--- src/rtl/ubus_pkg.sv ---
// rtl/ubus_pkg.sv - shared types and constants for the microcontroller bus sequencer
package ubus_pkg;

    typedef enum logic [2:0] {
        ST_IDLE,
        ST_DECODE,
        ST_WAIT,
        ST_LOCAL,
        ST_DONE
    } ubus_state_e;

    localparam logic [1:0]  LOC_PEND   = 2'd0;
    localparam logic [1:0]  LOC_MASK   = 2'd1;
    localparam logic [1:0]  LOC_ERR    = 2'd2;
    localparam logic [1:0]  LOC_RSVD   = 2'd3;

    localparam logic [3:0]  LOCAL_PAGE = 4'hF;
    localparam logic [15:0] ERR_FILL   = 16'hFFFF;

    function automatic logic [15:0] err_word(input logic tmo, input logic nodev);
        return {14'b0, tmo, nodev};
    endfunction

endpackage

--- src/rtl/ubus_strobe_sync.sv ---
// rtl/ubus_strobe_sync.sv - synchroniser and edge detector for the asynchronous uC strobe
module ubus_strobe_sync #(
    parameter int SYNC = 2
) (
    input  logic clk_i,
    input  logic reset_i,
    input  logic strobe_i,
    output logic level_o,
    output logic rise_o,
    output logic fall_o
);

    logic [SYNC-1:0] sync_q;
    logic            prev_q;

    always_ff @(posedge clk_i) begin
        if (reset_i) begin
            sync_q <= '0;
            prev_q <= 1'b0;
        end else begin
            sync_q <= {sync_q[SYNC-2:0], strobe_i};
            prev_q <= sync_q[SYNC-1];
        end
    end

    assign level_o = sync_q[SYNC-1];
    assign rise_o  = sync_q[SYNC-1] & ~prev_q;
    assign fall_o  = ~sync_q[SYNC-1] & prev_q;

endmodule

--- src/rtl/ubus_ctrl.sv ---
// rtl/ubus_ctrl.sv - uC bus sequencer: strobe decode, target handshake with timeout, local regs, irq
module ubus_ctrl
    import ubus_pkg::*;
#(
    parameter int NTGT    = 8,
    parameter int TIMEOUT = 255,
    parameter int SYNC    = 2
) (
    input  logic                 clk_i,
    input  logic                 reset_i,
    input  logic [15:0]          h_addr_i,
    input  logic [15:0]          h_wdata_i,
    input  logic                 h_write_i,
    input  logic                 h_strobe_i,
    output logic [15:0]          h_rdata_o,
    output logic                 h_busy_o,
    output logic                 h_irq_o,
    output logic [NTGT-1:0]      t_req_o,
    output logic [11:0]          t_addr_o,
    output logic [15:0]          t_wdata_o,
    output logic                 t_write_o,
    input  logic [16*NTGT-1:0]   t_rdata_i,
    input  logic [NTGT-1:0]      t_ack_i,
    input  logic [NTGT-1:0]      t_irq_i
);

    logic strobe_lvl;
    logic strobe_rise;
    logic strobe_fall_unused;

    ubus_strobe_sync #(.SYNC(SYNC)) u_strobe_sync (
        .clk_i    (clk_i),
        .reset_i  (reset_i),
        .strobe_i (h_strobe_i),
        .level_o  (strobe_lvl),
        .rise_o   (strobe_rise),
        .fall_o   (strobe_fall_unused)
    );

    ubus_state_e     state_q;
    logic [7:0]      cnt_q;
    logic [3:0]      idx_q;
    logic [NTGT-1:0] t_req_q;
    logic [11:0]     t_addr_q;
    logic [15:0]     t_wdata_q;
    logic            t_write_q;
    logic [15:0]     h_rdata_q;
    logic            h_busy_q;
    logic            err_tmo_q;
    logic            err_nodev_q;
    logic [NTGT-1:0] pend_q;
    logic [NTGT-1:0] mask_q;
    logic            h_irq_q;

    logic [NTGT-1:0] w1c;
    logic [NTGT-1:0] pend_d;
    logic [15:0]     local_rdata;
    logic            ack_hit;

    // Only the acknowledge of the target we are currently requesting counts.
    assign ack_hit = |(t_ack_i & t_req_q);

    always_comb begin
        w1c = '0;
        if (state_q == ST_LOCAL && t_write_q && t_addr_q[1:0] == LOC_PEND) begin
            w1c = t_wdata_q[NTGT-1:0];
        end
    end

    // A new attention level wins over a write-one-to-clear in the same cycle.
    assign pend_d = (pend_q & ~w1c) | t_irq_i;

    always_comb begin
        local_rdata = '0;
        case (t_addr_q[1:0])
            LOC_PEND: local_rdata = 16'(pend_q);
            LOC_MASK: local_rdata = 16'(mask_q);
            LOC_ERR:  local_rdata = err_word(err_tmo_q, err_nodev_q);
            default:  local_rdata = '0;
        endcase
    end

    always_ff @(posedge clk_i) begin
        if (reset_i) begin
            pend_q  <= '0;
            h_irq_q <= 1'b0;
        end else begin
            pend_q  <= pend_d;
            h_irq_q <= |(pend_q & mask_q);
        end
    end

    always_ff @(posedge clk_i) begin
        if (reset_i) begin
            state_q     <= ST_IDLE;
            cnt_q       <= '0;
            idx_q       <= '0;
            t_req_q     <= '0;
            t_addr_q    <= '0;
            t_wdata_q   <= '0;
            t_write_q   <= 1'b0;
            h_rdata_q   <= '0;
            h_busy_q    <= 1'b0;
            err_tmo_q   <= 1'b0;
            err_nodev_q <= 1'b0;
            mask_q      <= '0;
        end else begin
            case (state_q)
                ST_IDLE: begin
                    if (strobe_rise) begin
                        state_q  <= ST_DECODE;
                        h_busy_q <= 1'b1;
                    end
                end
                ST_DECODE: begin
                    t_addr_q  <= h_addr_i[11:0];
                    t_wdata_q <= h_wdata_i;
                    t_write_q <= h_write_i;
                    idx_q     <= h_addr_i[15:12];
                    cnt_q     <= '0;
                    if (32'(h_addr_i[15:12]) < NTGT) begin
                        t_req_q <= NTGT'(1) << h_addr_i[15:12];
                        state_q <= ST_WAIT;
                    end else if (h_addr_i[15:12] == LOCAL_PAGE) begin
                        state_q <= ST_LOCAL;
                    end else begin
                        err_nodev_q <= 1'b1;
                        h_rdata_q   <= ERR_FILL;
                        h_busy_q    <= 1'b0;
                        state_q     <= ST_DONE;
                    end
                end
                ST_WAIT: begin
                    if (ack_hit) begin
                        t_req_q  <= '0;
                        h_busy_q <= 1'b0;
                        state_q  <= ST_DONE;
                        if (!t_write_q) begin
                            h_rdata_q <= t_rdata_i[16*idx_q +: 16];
                        end
                    end else if (cnt_q == 8'(TIMEOUT - 1)) begin
                        t_req_q   <= '0;
                        err_tmo_q <= 1'b1;
                        h_rdata_q <= ERR_FILL;
                        h_busy_q  <= 1'b0;
                        state_q   <= ST_DONE;
                    end else begin
                        cnt_q <= cnt_q + 8'd1;
                    end
                end
                ST_LOCAL: begin
                    if (t_write_q) begin
                        case (t_addr_q[1:0])
                            LOC_MASK: mask_q <= t_wdata_q[NTGT-1:0];
                            LOC_ERR: begin
                                err_tmo_q   <= 1'b0;
                                err_nodev_q <= 1'b0;
                            end
                            default: ;
                        endcase
                    end else begin
                        h_rdata_q <= local_rdata;
                    end
                    h_busy_q <= 1'b0;
                    state_q  <= ST_DONE;
                end
                ST_DONE: begin
                    if (!strobe_lvl) begin
                        state_q <= ST_IDLE;
                    end
                end
                default: state_q <= ST_IDLE;
            endcase
        end
    end

    assign h_rdata_o = h_rdata_q;
    assign h_busy_o  = h_busy_q;
    assign h_irq_o   = h_irq_q;
    assign t_req_o   = t_req_q;
    assign t_addr_o  = t_addr_q;
    assign t_wdata_o = t_wdata_q;
    assign t_write_o = t_write_q;

endmodule

--- config.mk ---
export PLATFORM = ihp-sg13g2
export DESIGN_NAME = ubus_ctrl
export DESIGN_NICKNAME = d
export VERILOG_FILES = /design/src/rtl/ubus_pkg.sv /design/src/rtl/ubus_strobe_sync.sv /design/src/rtl/ubus_ctrl.sv
export SDC_FILE = /design/constraint.sdc
export NUM_CORES = 1
export LEC_CHECK = 0
export ABC_AREA = 1
export BUFFER_PORTS_ARGS = -buffer_cell sg13g2_buf_2
export CAP_MARGIN = 20
export CORE_ASPECT_RATIO = 1.2
export CORE_MARGIN = 17
export CORE_UTILIZATION = 47
export DETAILED_ROUTE_END_ITERATION = 6
export GPL_ROUTABILITY_DRIVEN = 0
export GPL_TIMING_DRIVEN = 0
export PLACE_DENSITY = 0.87
export SLEW_MARGIN = 20
export SYNTH_ARGS = -nofsm -noshare
export SYNTH_HDL_FRONTEND = slang
export SYNTH_SLANG_ARGS = --single-unit
--- constraint.sdc ---
create_clock -name clk_i -period 1.2 [get_ports clk_i]
set_input_delay 0.06 -clock clk_i [delete_from_list [all_inputs] [get_ports clk_i]]
set_output_delay 0.06 -clock clk_i [all_outputs]
set_load 0.02 [all_outputs]
==> results of run 1 <==
stage by stage:
| stage | instances | hold slack (ns) | instance area, sq um | TNS, ns | util |
|---|---|---|---|---|---|
| 6_report | 1268 | 0.04719 | 16240 | -2.300 | 0.7555 |
| 5_1_grt | 1268 | 0.03946 | 16240 | -4.702 | 0.7555 |
| 4_1_cts | 1248 | 0.002236 | 15610 | -0.04441 | 0.7266 |
| 3_5_place_dp | 1163 | 0.2201 | 13530 | -10.45 | 0.6295 |
| 3_3_place_gp | 1117 | 0.2204 | 13190 | -0.6296 | 0.6140 |
| 2_1_floorplan | 886 | 0.1501 | 11100 | 0 | - |
logic make-up after synthesis:
kind of cell | Yosys count | share of synthesized area
other | 1 | 0.0006948
AO/OA/AOI/OAI | 217 | 0.1911
AND/OR/NAND/NOR | 323 | 0.2672
buffers and inverters | 164 | 0.1143
flip-flops | 91 | 0.4268
synth_stat cells:
| cell type | n |
|---|---|
| inv_4 | 1 |
| nand3b_1 | 15 |
| nor4_1 | 2 |
| nand3_1 | 59 |
| tiehi | 1 |
| buf_2 | 20 |
| buf_16 | 1 |
| nor2_1 | 53 |
| o21ai_1 | 90 |
| nor3_1 | 37 |
| inv_1 | 104 |
| a22oi_1 | 3 |
| inv_2 | 5 |
| a221oi_1 | 2 |
| buf_4 | 3 |
| inv_8 | 1 |
| nand2b_1 | 34 |
| a21oi_1 | 120 |
| nor2b_1 | 11 |
| a21oi_2 | 2 |
| buf_8 | 5 |
| nand2_2 | 15 |
| nor2_2 | 6 |
| buf_1 | 24 |
| nor3_2 | 1 |
| nor2b_2 | 3 |
| dfrbpq_1 | 91 |
| nand2_1 | 87 |
layout by cell type, fill, tap and decap left out:
cell,count
inv_2,6
buf_2,256
a21oi_2,21
a22oi_1,3
a221oi_1,2
nor4_2,2
a21oi_1,101
dfrbpq_1,74
nor2_2,12
dfrbpq_2,17
buf_8,25
o21ai_1,90
nor2_1,47
nor3_2,9
buf_1,70
inv_8,1
buf_16,22
tiehi,91
nand3b_1,15
dlygate4sd3_1,39
nor3_1,29
nand2_1,62
nor2b_1,5
buf_4,18
nand2b_1,34
inv_4,2
nand2_2,40
inv_1,107
nor2b_2,9
nand3_1,59
final cells by class:
class / count / area [sq um]
Tie cell: 91 / 660.4
Multi-Input combinational cell: 540 / 5104
Sequential cell: 91 / 4489
Inverter: 111 / 638.7
Clock inverter: 5 / 27.22
Timing Repair Buffer: 363 / 3930
Clock buffer: 17 / 749.3
Fill cell: 910 / 5255
Buffer: 50 / 636.9
worst max-delay path: stages, from the launching register on:
cell	delay (ns)
dfrbpq_2	0.22
inv_8	0.03
nand3_1	0.16
a21oi_2	0.13
nand2_2	0.11
buf_2	0.11
nand2_2	0.08
inv_4	0.04
nor2_2	0.09
inv_2	0.05
buf_1	0.07
nor2b_1	0.08
nor3_2	0.05
state kept, by name (all words and copies together) (netlist names), 3 cells and up:
signal	flops
mask_q	8
pend_q	8
state_q	3
t_req_o	8
idx_q	4
h_rdata_o	16
t_wdata_o	16
cnt_q	8
t_addr_o	12
where the power goes:
part           switching [mW]  internal [mW]
registers               0.219           4.77
logic                    1.94           1.63
clock network           0.941           2.01
total                    3.10           8.40
how the worst min path moves through the flow:
stage | from | endpoint | slack (ns) | cells after the start
floorplan | h_strobe_i | u_strobe_sync.sync_q[0] | 0.15 | 1
global placement | h_strobe_i | u_strobe_sync.sync_q[0] | 0.22 | 2
detailed placement | h_strobe_i | u_strobe_sync.sync_q[0] | 0.22 | 2
CTS | h_addr_i[15] | state_q[0] | 0.002 | 3
global route | h_addr_i[15] | state_q[0] | 0.04 | 3
finish | h_addr_i[15] | state_q[0] | 0.05 | 3
repair_timing:
action | CTS | global route
pin swaps | 18 | 41
endpoints found under the hold margin | 39 | 0
resized for setup | 97 | 95
endpoints found under the setup margin | 59 | 69
setup buffers | 25 | 27
hold buffers | 39 | 0
per-layer routing:
metal / vias to the layer above / track usage / share of wire
Metal5: - / 0 / 0.0017
Metal4: 4 / 0.01106 / 0.091
Metal2: 3468 / 0.3254 / 0.49
Metal1: 3541 / - / -
Metal3: 446 / 0.1884 / 0.42
==> flow_summary.json, run 1 <==
{
  "finalHoldViolations": 0,
  "crit_path_start": "state_q[2]",
  "slew_headroom": 0.8816,
  "ant_nets": 0,
  "nWellTaps": 0,
  "clock.fmax_mhz": 742.4,
  "yosysSeqAreaShare": 0.4268,
  "required_ns": 1.37,
  "clock_latency_ns": 0.30,
  "dieWidth_um": 170.1,
  "synth.top_cell.area_share": 0.4268,
  "area_growth_pct": 55.43,
  "drcViolationCount": 0,
  "cts_max_level": 4,
  "clock_sinks": 91,
  "dp_hpwl_um": 24550,
  "tightest_slew_ns": 0.2968,
  "grt_start_max_net_pins": 17,
  "io_pins": 235,
  "regToRegStartpoint": "state_q[2]",
  "wl_metal3_um": 14610,
  "slew_viol_final": 0,
  "grt_pass1_wl_um": 48380,
  "worst_r2r_endpoint": "cnt_q[5]",
  "drt-total-wl_um": 35070,
  "routedLengthmetal2_um": 17210,
  "clockRootBuffer": "buf_8",
  "rows": 42,
  "period_share": 1.122,
  "syn_area_per_cell_sq_um": 13.12,
  "dr.pass1.iters": 4,
  "drtIter0Drc": 666,
  "clkTransAtPathRegs_ns": 0.03,
  "antenna_cells": 0,
  "path_max_fanout": 4,
  "cts_buffer_depth": 2,
  "violations": "max-fanout violations, negative setup slack",
  "drv_fanout": 1,
  "skew_ns": 0.006385,
  "post_drt_wl_per_cell_um": 27.66,
  "status": "finished, violations left",
  "min_path_type": "input pin to flop",
  "crit_end": "cnt_q[5]",
  "reg2regPathDepth": 12,
  "route.metal4.wl_um": 3186,
  "dieArea_sq_um": 33560,
  "numCtsBuffers": 17,
  "end_kind": "flop",
  "p_per_area_nw_per_um2": 708.5,
  "vias_per_cell": 5.882,
  "overflow": 0,
  "ys_warn_count": 1,
  "power.leakage_nw": 473.1,
  "power_mw": 11.50,
  "synthDistinctLibCells": 28,
  "antenna_found_initial": 0,
  "cts_tree": "built",
  "ys_ff_latch": 91,
  "arrival_ns": 1.52,
  "grt_pass1_vias": 6904,
  "setup_viol": 28,
  "nNetsFinal": 1445,
  "layout_setup_ws_ns": -0.1469,
  "r2r_slack_ns": -0.15,
  "rsz0062_at_grt": "yes",
  "synthCells": 796,
  "synth_top_area_cell": "dfrbpq_1",
  "drive_above_1_share": 0.3470,
  "ys_top_cells_by_area": "dfrbpq_1 (43%), a21oi_1 (10%), o21ai_1 (7.8%)",
  "dieHeight_um": 197.3,
  "num_vias": 7459,
  "design.core.area_sq_um": 21490,
  "maxCapViolations": 0,
  "peakVddDrop_v": 0.01922,
  "start_util": 0.4861,
  "fin_crit_ns": 1.347,
  "place.port_buffers": 231,
  "post-place-ws_ns": -0.3391,
  "critPathKind": "flop to flop",
  "track_usage": 0.1273,
  "cp-start-kind": "flop",
  "syn_area_sq_um": 10450
}
(Power assumes the default switching activity.)
==> run 2: changes to the inputs <==
--- a/config.mk
+++ b/config.mk
@@ -5,16 +5,14 @@
 export SDC_FILE = /design/constraint.sdc
 export NUM_CORES = 1
 export LEC_CHECK = 0
-export ABC_AREA = 1
 export BUFFER_PORTS_ARGS = -buffer_cell sg13g2_buf_2
 export CAP_MARGIN = 20
 export CORE_ASPECT_RATIO = 1.2
 export CORE_MARGIN = 17
-export CORE_UTILIZATION = 47
+export CORE_UTILIZATION = 46
 export DETAILED_ROUTE_END_ITERATION = 6
 export GPL_ROUTABILITY_DRIVEN = 0
-export GPL_TIMING_DRIVEN = 0
-export PLACE_DENSITY = 0.87
+export PLACE_DENSITY = 0.86
 export SLEW_MARGIN = 20
 export SYNTH_ARGS = -nofsm -noshare
 export SYNTH_HDL_FRONTEND = slang
==> run 2 against run 1 <==
  * The flow still finishes with violations (max-fanout violations, negative setup slack)
  * Register-to-register slack about the same
  * Worst setup slack improved by 0.013 ns
  * Final cell count decreased by 17%
  * Critical path type unchanged
  * Die area decreased by 1.7%
  * Via count decreased by 24%
  * Highest routed layer is now Metal4
  * Fmax increased by 0.98%
==> flow_summary.json, run 2 <==
{
  "min_path_type": "input pin to flop",
  "multiInputGateArea_sq_um": 5019,
  "drive_above_1_share": 0.3273,
  "area_growth_pct": 51.06,
  "path_max_fanout": 3,
  "internal_power_mw": 6.802,
  "cts_buffer_depth": 2,
  "power_mw": 8.174,
  "violations": "max-fanout violations, negative setup slack",
  "track_usage": 0.1081,
  "syn_area_per_cell_sq_um": 17.18,
  "ys_top_cells_by_area": "dfrbpq_1 (45%), mux4_1 (8.8%), nand2_1 (7.0%)",
  "required_ns": 1.36,
  "p_clk_frac": 0.373,
  "drtIter0Drc": 363,
  "status": "finished, violations left",
  "ant_nets": 0,
  "routedLengthmetal2_um": 14550,
  "skew_ns": 0.004500,
  "ff_latch_area_sq_um": 4473,
  "final_cell_count_no_fill": 1054,
  "wl_metal3_um": 11540,
  "antenna_found_initial": 0,
  "final_cell_mix": "buf_2 (254), nand2_1 (93), tiehi (91)",
  "switching_share": 0.1677,
  "grt_pass1_wl_um": 40560,
  "drcViolationCount": 0,
  "fin_crit_ns": 1.334,
  "ys.flop_type": "dfrbpq_1",
  "layout_commonest_cell": "buf_2",
  "route.metal4.wl_um": 908,
  "dieWidth_um": 168.7,
  "synthCells": 583,
  "slowest_stage": "or4_1",
  "setup_viol": 33,
  "synth_top_area_cell": "dfrbpq_1",
  "clock.fmax_mhz": 749.7,
  "period_share": 1.112,
  "ys_warn_count": 1,
  "synth.top_cell.area_share": 0.4452,
  "ys_ff_latch": 91,
  "dr.pass1.iters": 5,
  "num_vias": 5690,
  "drv_fanout": 1,
  "cts_max_level": 4,
  "combPwrFrac": 0.105,
  "place.port_buffers": 234,
  "crit_family": "simple AND/OR/NAND/NOR gates",
  "grt_start_max_net_pins": 17,
  "synthDistinctLibCells": 37,
  "slew_viol_final": 0,
  "nNetsFinal": 1222,
  "vias_per_cell": 5.398,
  "yosysMostFrequentCell": "nand2_1",
  "finalHoldViolations": 0,
  "start_util": 0.4693,
  "maxCapViolations": 0,
  "clock_sinks": 91,
  "p_per_area_nw_per_um2": 540.4,
  "placed_cell_area_sq_um": 13300,
  "clockRootBuffer": "buf_8",
  "drt-total-wl_um": 27000,
  "cts_tree": "built",
  "critPathKind": "flop to flop",
  "dpl.cell_count": 967,
  "synth_common_cells": "nand2_1 (97), dfrbpq_1 (91), a21oi_1 (74)",
  "cpPeakStageDelay_ns": 0.26,
  "cp-start-kind": "flop",
  "antenna_cells": 0,
  "slew_headroom": 0.8839,
  "end_kind": "flop",
  "rows": 42,
  "clock_latency_ns": 0.30,
  "p_sw_mw": 1.371,
  "dp_hpwl_um": 21280,
  "dieArea_sq_um": 33000,
  "overflow": 0,
  "crit_buf_inv": 2,
  "rsz0062_at_grt": "yes",
  "layout_setup_ws_ns": -0.1338,
  "cp_cell_sequence": "nand4_1, nor4_2, nor3_2, or4_1, buf_2, buf_2, nor2b_2, nor3_2",
  "post_drt_wl_per_cell_um": 25.62,
  "grt_pass1_vias": 5762,
  "io_pins": 235,
  "syn_area_sq_um": 10010,
  "peakVddDrop_v": 0.01051,
  "design.core.area_sq_um": 21340,
  "power.leakage_nw": 505.8,
  "p_seq_frac": 0.522,
  "numCtsBuffers": 17,
  "post-place-ws_ns": -0.1841,
  "fill_cells": 995,
  "nWellTaps": 0,
  "yosysSeqAreaShare": 0.4452,
  "dieHeight_um": 195.6,
  "final_cell_area_sq_um": 15130,
  "clkTransAtPathRegs_ns": 0.03,
  "tightest_slew_ns": 0.2911,
  "arrival_ns": 1.50
}
-- run 2: power groups by stage --
stage / sequential [mW] / clock [mW] / combinational (mW)
after floorplan: 4.33 / 0 / 0.376
after global placement: 4.30 / 0 / 0.707
after detailed placement: 4.31 / 0 / 0.727
after CTS: 4.27 / 3.09 / 0.829
after global routing: 4.28 / 3.21 / 0.924
final: 4.27 / 3.05 / 0.855
-- run 2: tightest hold or removal path: cells and delay by family --
kind | cells | cell delay (ns)
buffers and inverters | 1 | 0.05
AO/OA/AOI/OAI | 2 | 0.13
AND/OR/NAND/NOR | 2 | 0.17
-- run 2: cells by family (layout without fill, tap and decap cells) --
family                    Yosys count  count (layout)  synth area share
xor gates and xnor gates            5               5          0.007248
muxes                              52              52            0.1401
DFF                                91              91            0.4452
and+or+nand+nor                   255             255            0.2243
buffers and inverters              57             438           0.06124
other                               1              91         0.0007248
AOI/OAI and AO/OA                 122             122            0.1212
-- run 2: area by class of cell --
type / instances / area share
tie: 91 / 0.04366
sequential: 91 / 0.2957
timing repair buffer: 399 / 0.2704
clock inverter: 5 / 0.001799
clock buffer: 26 / 0.05386
multi-input combinational: 434 / 0.3318
inverter: 8 / 0.002879
-- run 2: through the flow --
stage,hold WS [ns],TNS (ns),util
detailed placement,0.2219,-3.787,0.6235
floorplan,0.1501,-1.045,-
global route,0.1639,-5.596,0.7089
finish,0.1622,-3.002,0.7089
CTS,0.1478,-2.933,0.7017
global placement,0.2167,-2.816,0.6235
-- run 2: final timing paths --
path                                 from                 endpoint  slack, ns  depth (start not counted)
hold reg to reg   u_strobe_sync.sync_q[0]  u_strobe_sync.sync_q[1]       0.28                          1
setup / recovery                 cnt_q[4]            h_rdata_o[10]      -0.13                          8
setup reg to reg                 cnt_q[4]            h_rdata_o[10]      -0.13                          8
hold / removal                 t_ack_i[2]                err_tmo_q       0.16                          5
-- run 2: layer usage --
layer | vias to the layer above | global-route usage | part of all wire
Metal5 | - | 0 | 0
Metal4 | 0 | 0.003251 | 0.034
Metal3 | 162 | 0.1607 | 0.43
Metal2 | 2533 | 0.2820 | 0.54
Metal1 | 2995 | - | -
-- run 2: repair_timing --
action	4_1_cts	5_1_grt
pin swaps	22	17
endpoints found under the hold margin	44	0
gates resized for setup	12	29
setup buffers	9	8
hold buffers	43	0
setup endpoints to repair	44	66
==> run 3: changes to the inputs <==
--- a/config.mk
+++ b/config.mk
@@ -16,4 +16,5 @@
 export SLEW_MARGIN = 20
 export SYNTH_ARGS = -nofsm -noshare
 export SYNTH_HDL_FRONTEND = slang
+export SYNTH_HIERARCHICAL = 1
 export SYNTH_SLANG_ARGS = --single-unit
==> run 3 against run 2 <==
  * The run still ends with max-fanout violations, negative setup slack unresolved
  * Synthesized cell count increased by 3.1%
  * Global-route usage grew 0.15 points
  * Core utilization grew 0.77 points
  * Area after synthesis shrank 1.4%
  * Flip-flop and latch count unchanged
  * Combinational power down 9.0%
  * Die area is 1.1% lower
  * Count of clock-buffer cells in the layout up 1
  * Clock power barely moved
  * Critical path type unchanged
  * Final cell count up 0.66%
==> flow_summary.json, run 3 <==
{
  "cpPeakStageDelay_ns": 0.18,
  "power.leakage_nw": 489.2,
  "routedLengthmetal2_um": 14530,
  "ys_warn_count": 4,
  "track_usage": 0.1096,
  "clkTransAtPathRegs_ns": 0.03,
  "design.core.area_sq_um": 20680,
  "nNetsFinal": 1228,
  "holdWs_ns": 0.06459,
  "fin_crit_ns": 1.246,
  "path_common_cell": "nand4_1",
  "grt_start_max_net_pins": 17,
  "dieArea_sq_um": 32640,
  "setup_viol": 26,
  "final_cell_mix": "buf_2 (246), nand2_1 (101), a21oi_1 (95)",
  "dr.pass1.iters": 4,
  "violations": "max-fanout violations, negative setup slack",
  "clock_latency_ns": 0.30,
  "grt_pass1_wl_um": 40770,
  "drt-total-wl_um": 27600,
  "io_pins": 235,
  "tightest_slew_ns": 0.2680,
  "clockRootBuffer": "buf_8",
  "drv_fanout": 1,
  "layout_setup_ws_ns": -0.04649,
  "r2r_slack_ns": -0.05,
  "clock.fmax_mhz": 802.3,
  "critPathKind": "flop to flop",
  "start_util": 0.4776,
  "syn_area_per_cell_sq_um": 16.44,
  "finalHoldViolations": 0,
  "drcViolationCount": 0,
  "dp_hpwl_um": 21070,
  "antenna_cells": 0,
  "min_path_type": "input pin to flop",
  "maxCapViolations": 0,
  "required_ns": 1.38,
  "path_max_fanout": 8,
  "rows": 41,
  "cts_max_level": 4,
  "slowest_stage": "dfrbpq_2",
  "grt_pass1_vias": 5756,
  "dieHeight_um": 194.5,
  "rsz0062_at_grt": "yes",
  "overflow": 0,
  "place.port_buffers": 234,
  "final_util": 0.7166,
  "dieWidth_um": 167.8,
  "nWellTaps": 0,
  "numCtsBuffers": 17,
  "peakVddDrop_v": 0.009026,
  "status": "finished, violations left",
  "num_vias": 5732,
  "synthCells": 601,
  "ant_nets": 0,
  "vias_per_cell": 5.402,
  "cts_buffer_depth": 2,
  "p_per_area_nw_per_um2": 544.4,
  "cp-start-kind": "flop",
  "skew_ns": 0.009088,
  "drtIter0Drc": 340,
  "clock_sinks": 91,
  "drive_above_1_share": 0.3073,
  "wl_metal3_um": 12100,
  "slew_viol_final": 0,
  "layout_commonest_cell": "buf_2",
  "end_kind": "flop",
  "area_growth_pct": 50.04,
  "slew_headroom": 0.8931,
  "syn_area_sq_um": 9878,
  "route.metal4.wl_um": 972,
  "post_drt_wl_per_cell_um": 26.01,
  "cts_tree": "built",
  "antenna_found_initial": 0,
  "period_share": 1.039,
  "arrival_ns": 1.43,
  "cp_cell_sequence": "a22oi_1, nand4_1, buf_4, nand3_1, nand4_1, buf_1, buf_8, nor3_1, nor2_1"
}
[run 3: final timing paths]
| kind | start | depth (start not counted) | end |
|---|---|---|---|
| worst max-delay path | t_req_o[5] | 9 | h_rdata_o[11] |
| worst min-delay path | h_addr_i[12] | 5 | state_q[0] |
| worst max register to register | t_req_o[5] | 9 | h_rdata_o[11] |
| worst min register to register | u_strobe_sync/sync_q[0] | 1 | u_strobe_sync/sync_q[1] |
[run 3: cell type report]
type	count	area, sq um
Tie cell	91	660.4
Fill cell	901	5861
Multi-Input combinational cell	453	4941
Inverter	7	38.10
Sequential cell	91	4476
Clock buffer	27	821.9
Timing Repair Buffer	387	3856
Clock inverter	5	27.22
[run 3: critical path, delay by kind of cell (launching register included)]
family / cells / cell delay, ns
AO/OA/AOI/OAI: 1 / 0.09
flip-flops: 1 / 0.18
AND/OR/NAND/NOR: 5 / 0.54
buffers and inverters: 3 / 0.32
[run 3: routing by layer]
| metal | share of wire | vias to the layer above | global-route usage |
|---|---|---|---|
| Metal5 | 0 | - | 0 |
| Metal2 | 0.53 | 2547 | 0.2817 |
| Metal1 | - | 3022 | - |
| Metal4 | 0.035 | 0 | 0.002322 |
| Metal3 | 0.44 | 163 | 0.1670 |
[run 3: report_power, final]
part	internal [mW]	switching, mW
Combinational	0.432	0.345
Sequential	4.21	0.0389
Clock	2.10	0.944
Total	6.74	1.33
[run 3: timing repair]
action                     CTS  global route
setup endpoints to repair   53            75
pin swaps                    7             9
hold buffers                42             0
resized for setup           13            34
setup buffers                3             7
hold endpoints to repair    41             0
[run 3: per-stage QoR]
stage | TNS [ns] | cell area, sq um | instances | power [mW] | setup slack, ns
CTS | -0.4819 | 14630 | 1055 | 8.081 | -0.06006
global route | -4.539 | 14820 | 1061 | 8.293 | -0.1819
detailed placement | -1.225 | 13020 | 978 | 4.929 | -0.09367
floorplan | -0.1965 | 10560 | 690 | 4.614 | -0.01711
finish | -0.6871 | 14820 | 1061 | 8.068 | -0.04649
global placement | -0.3643 | 13020 | 978 | 4.911 | -0.06369
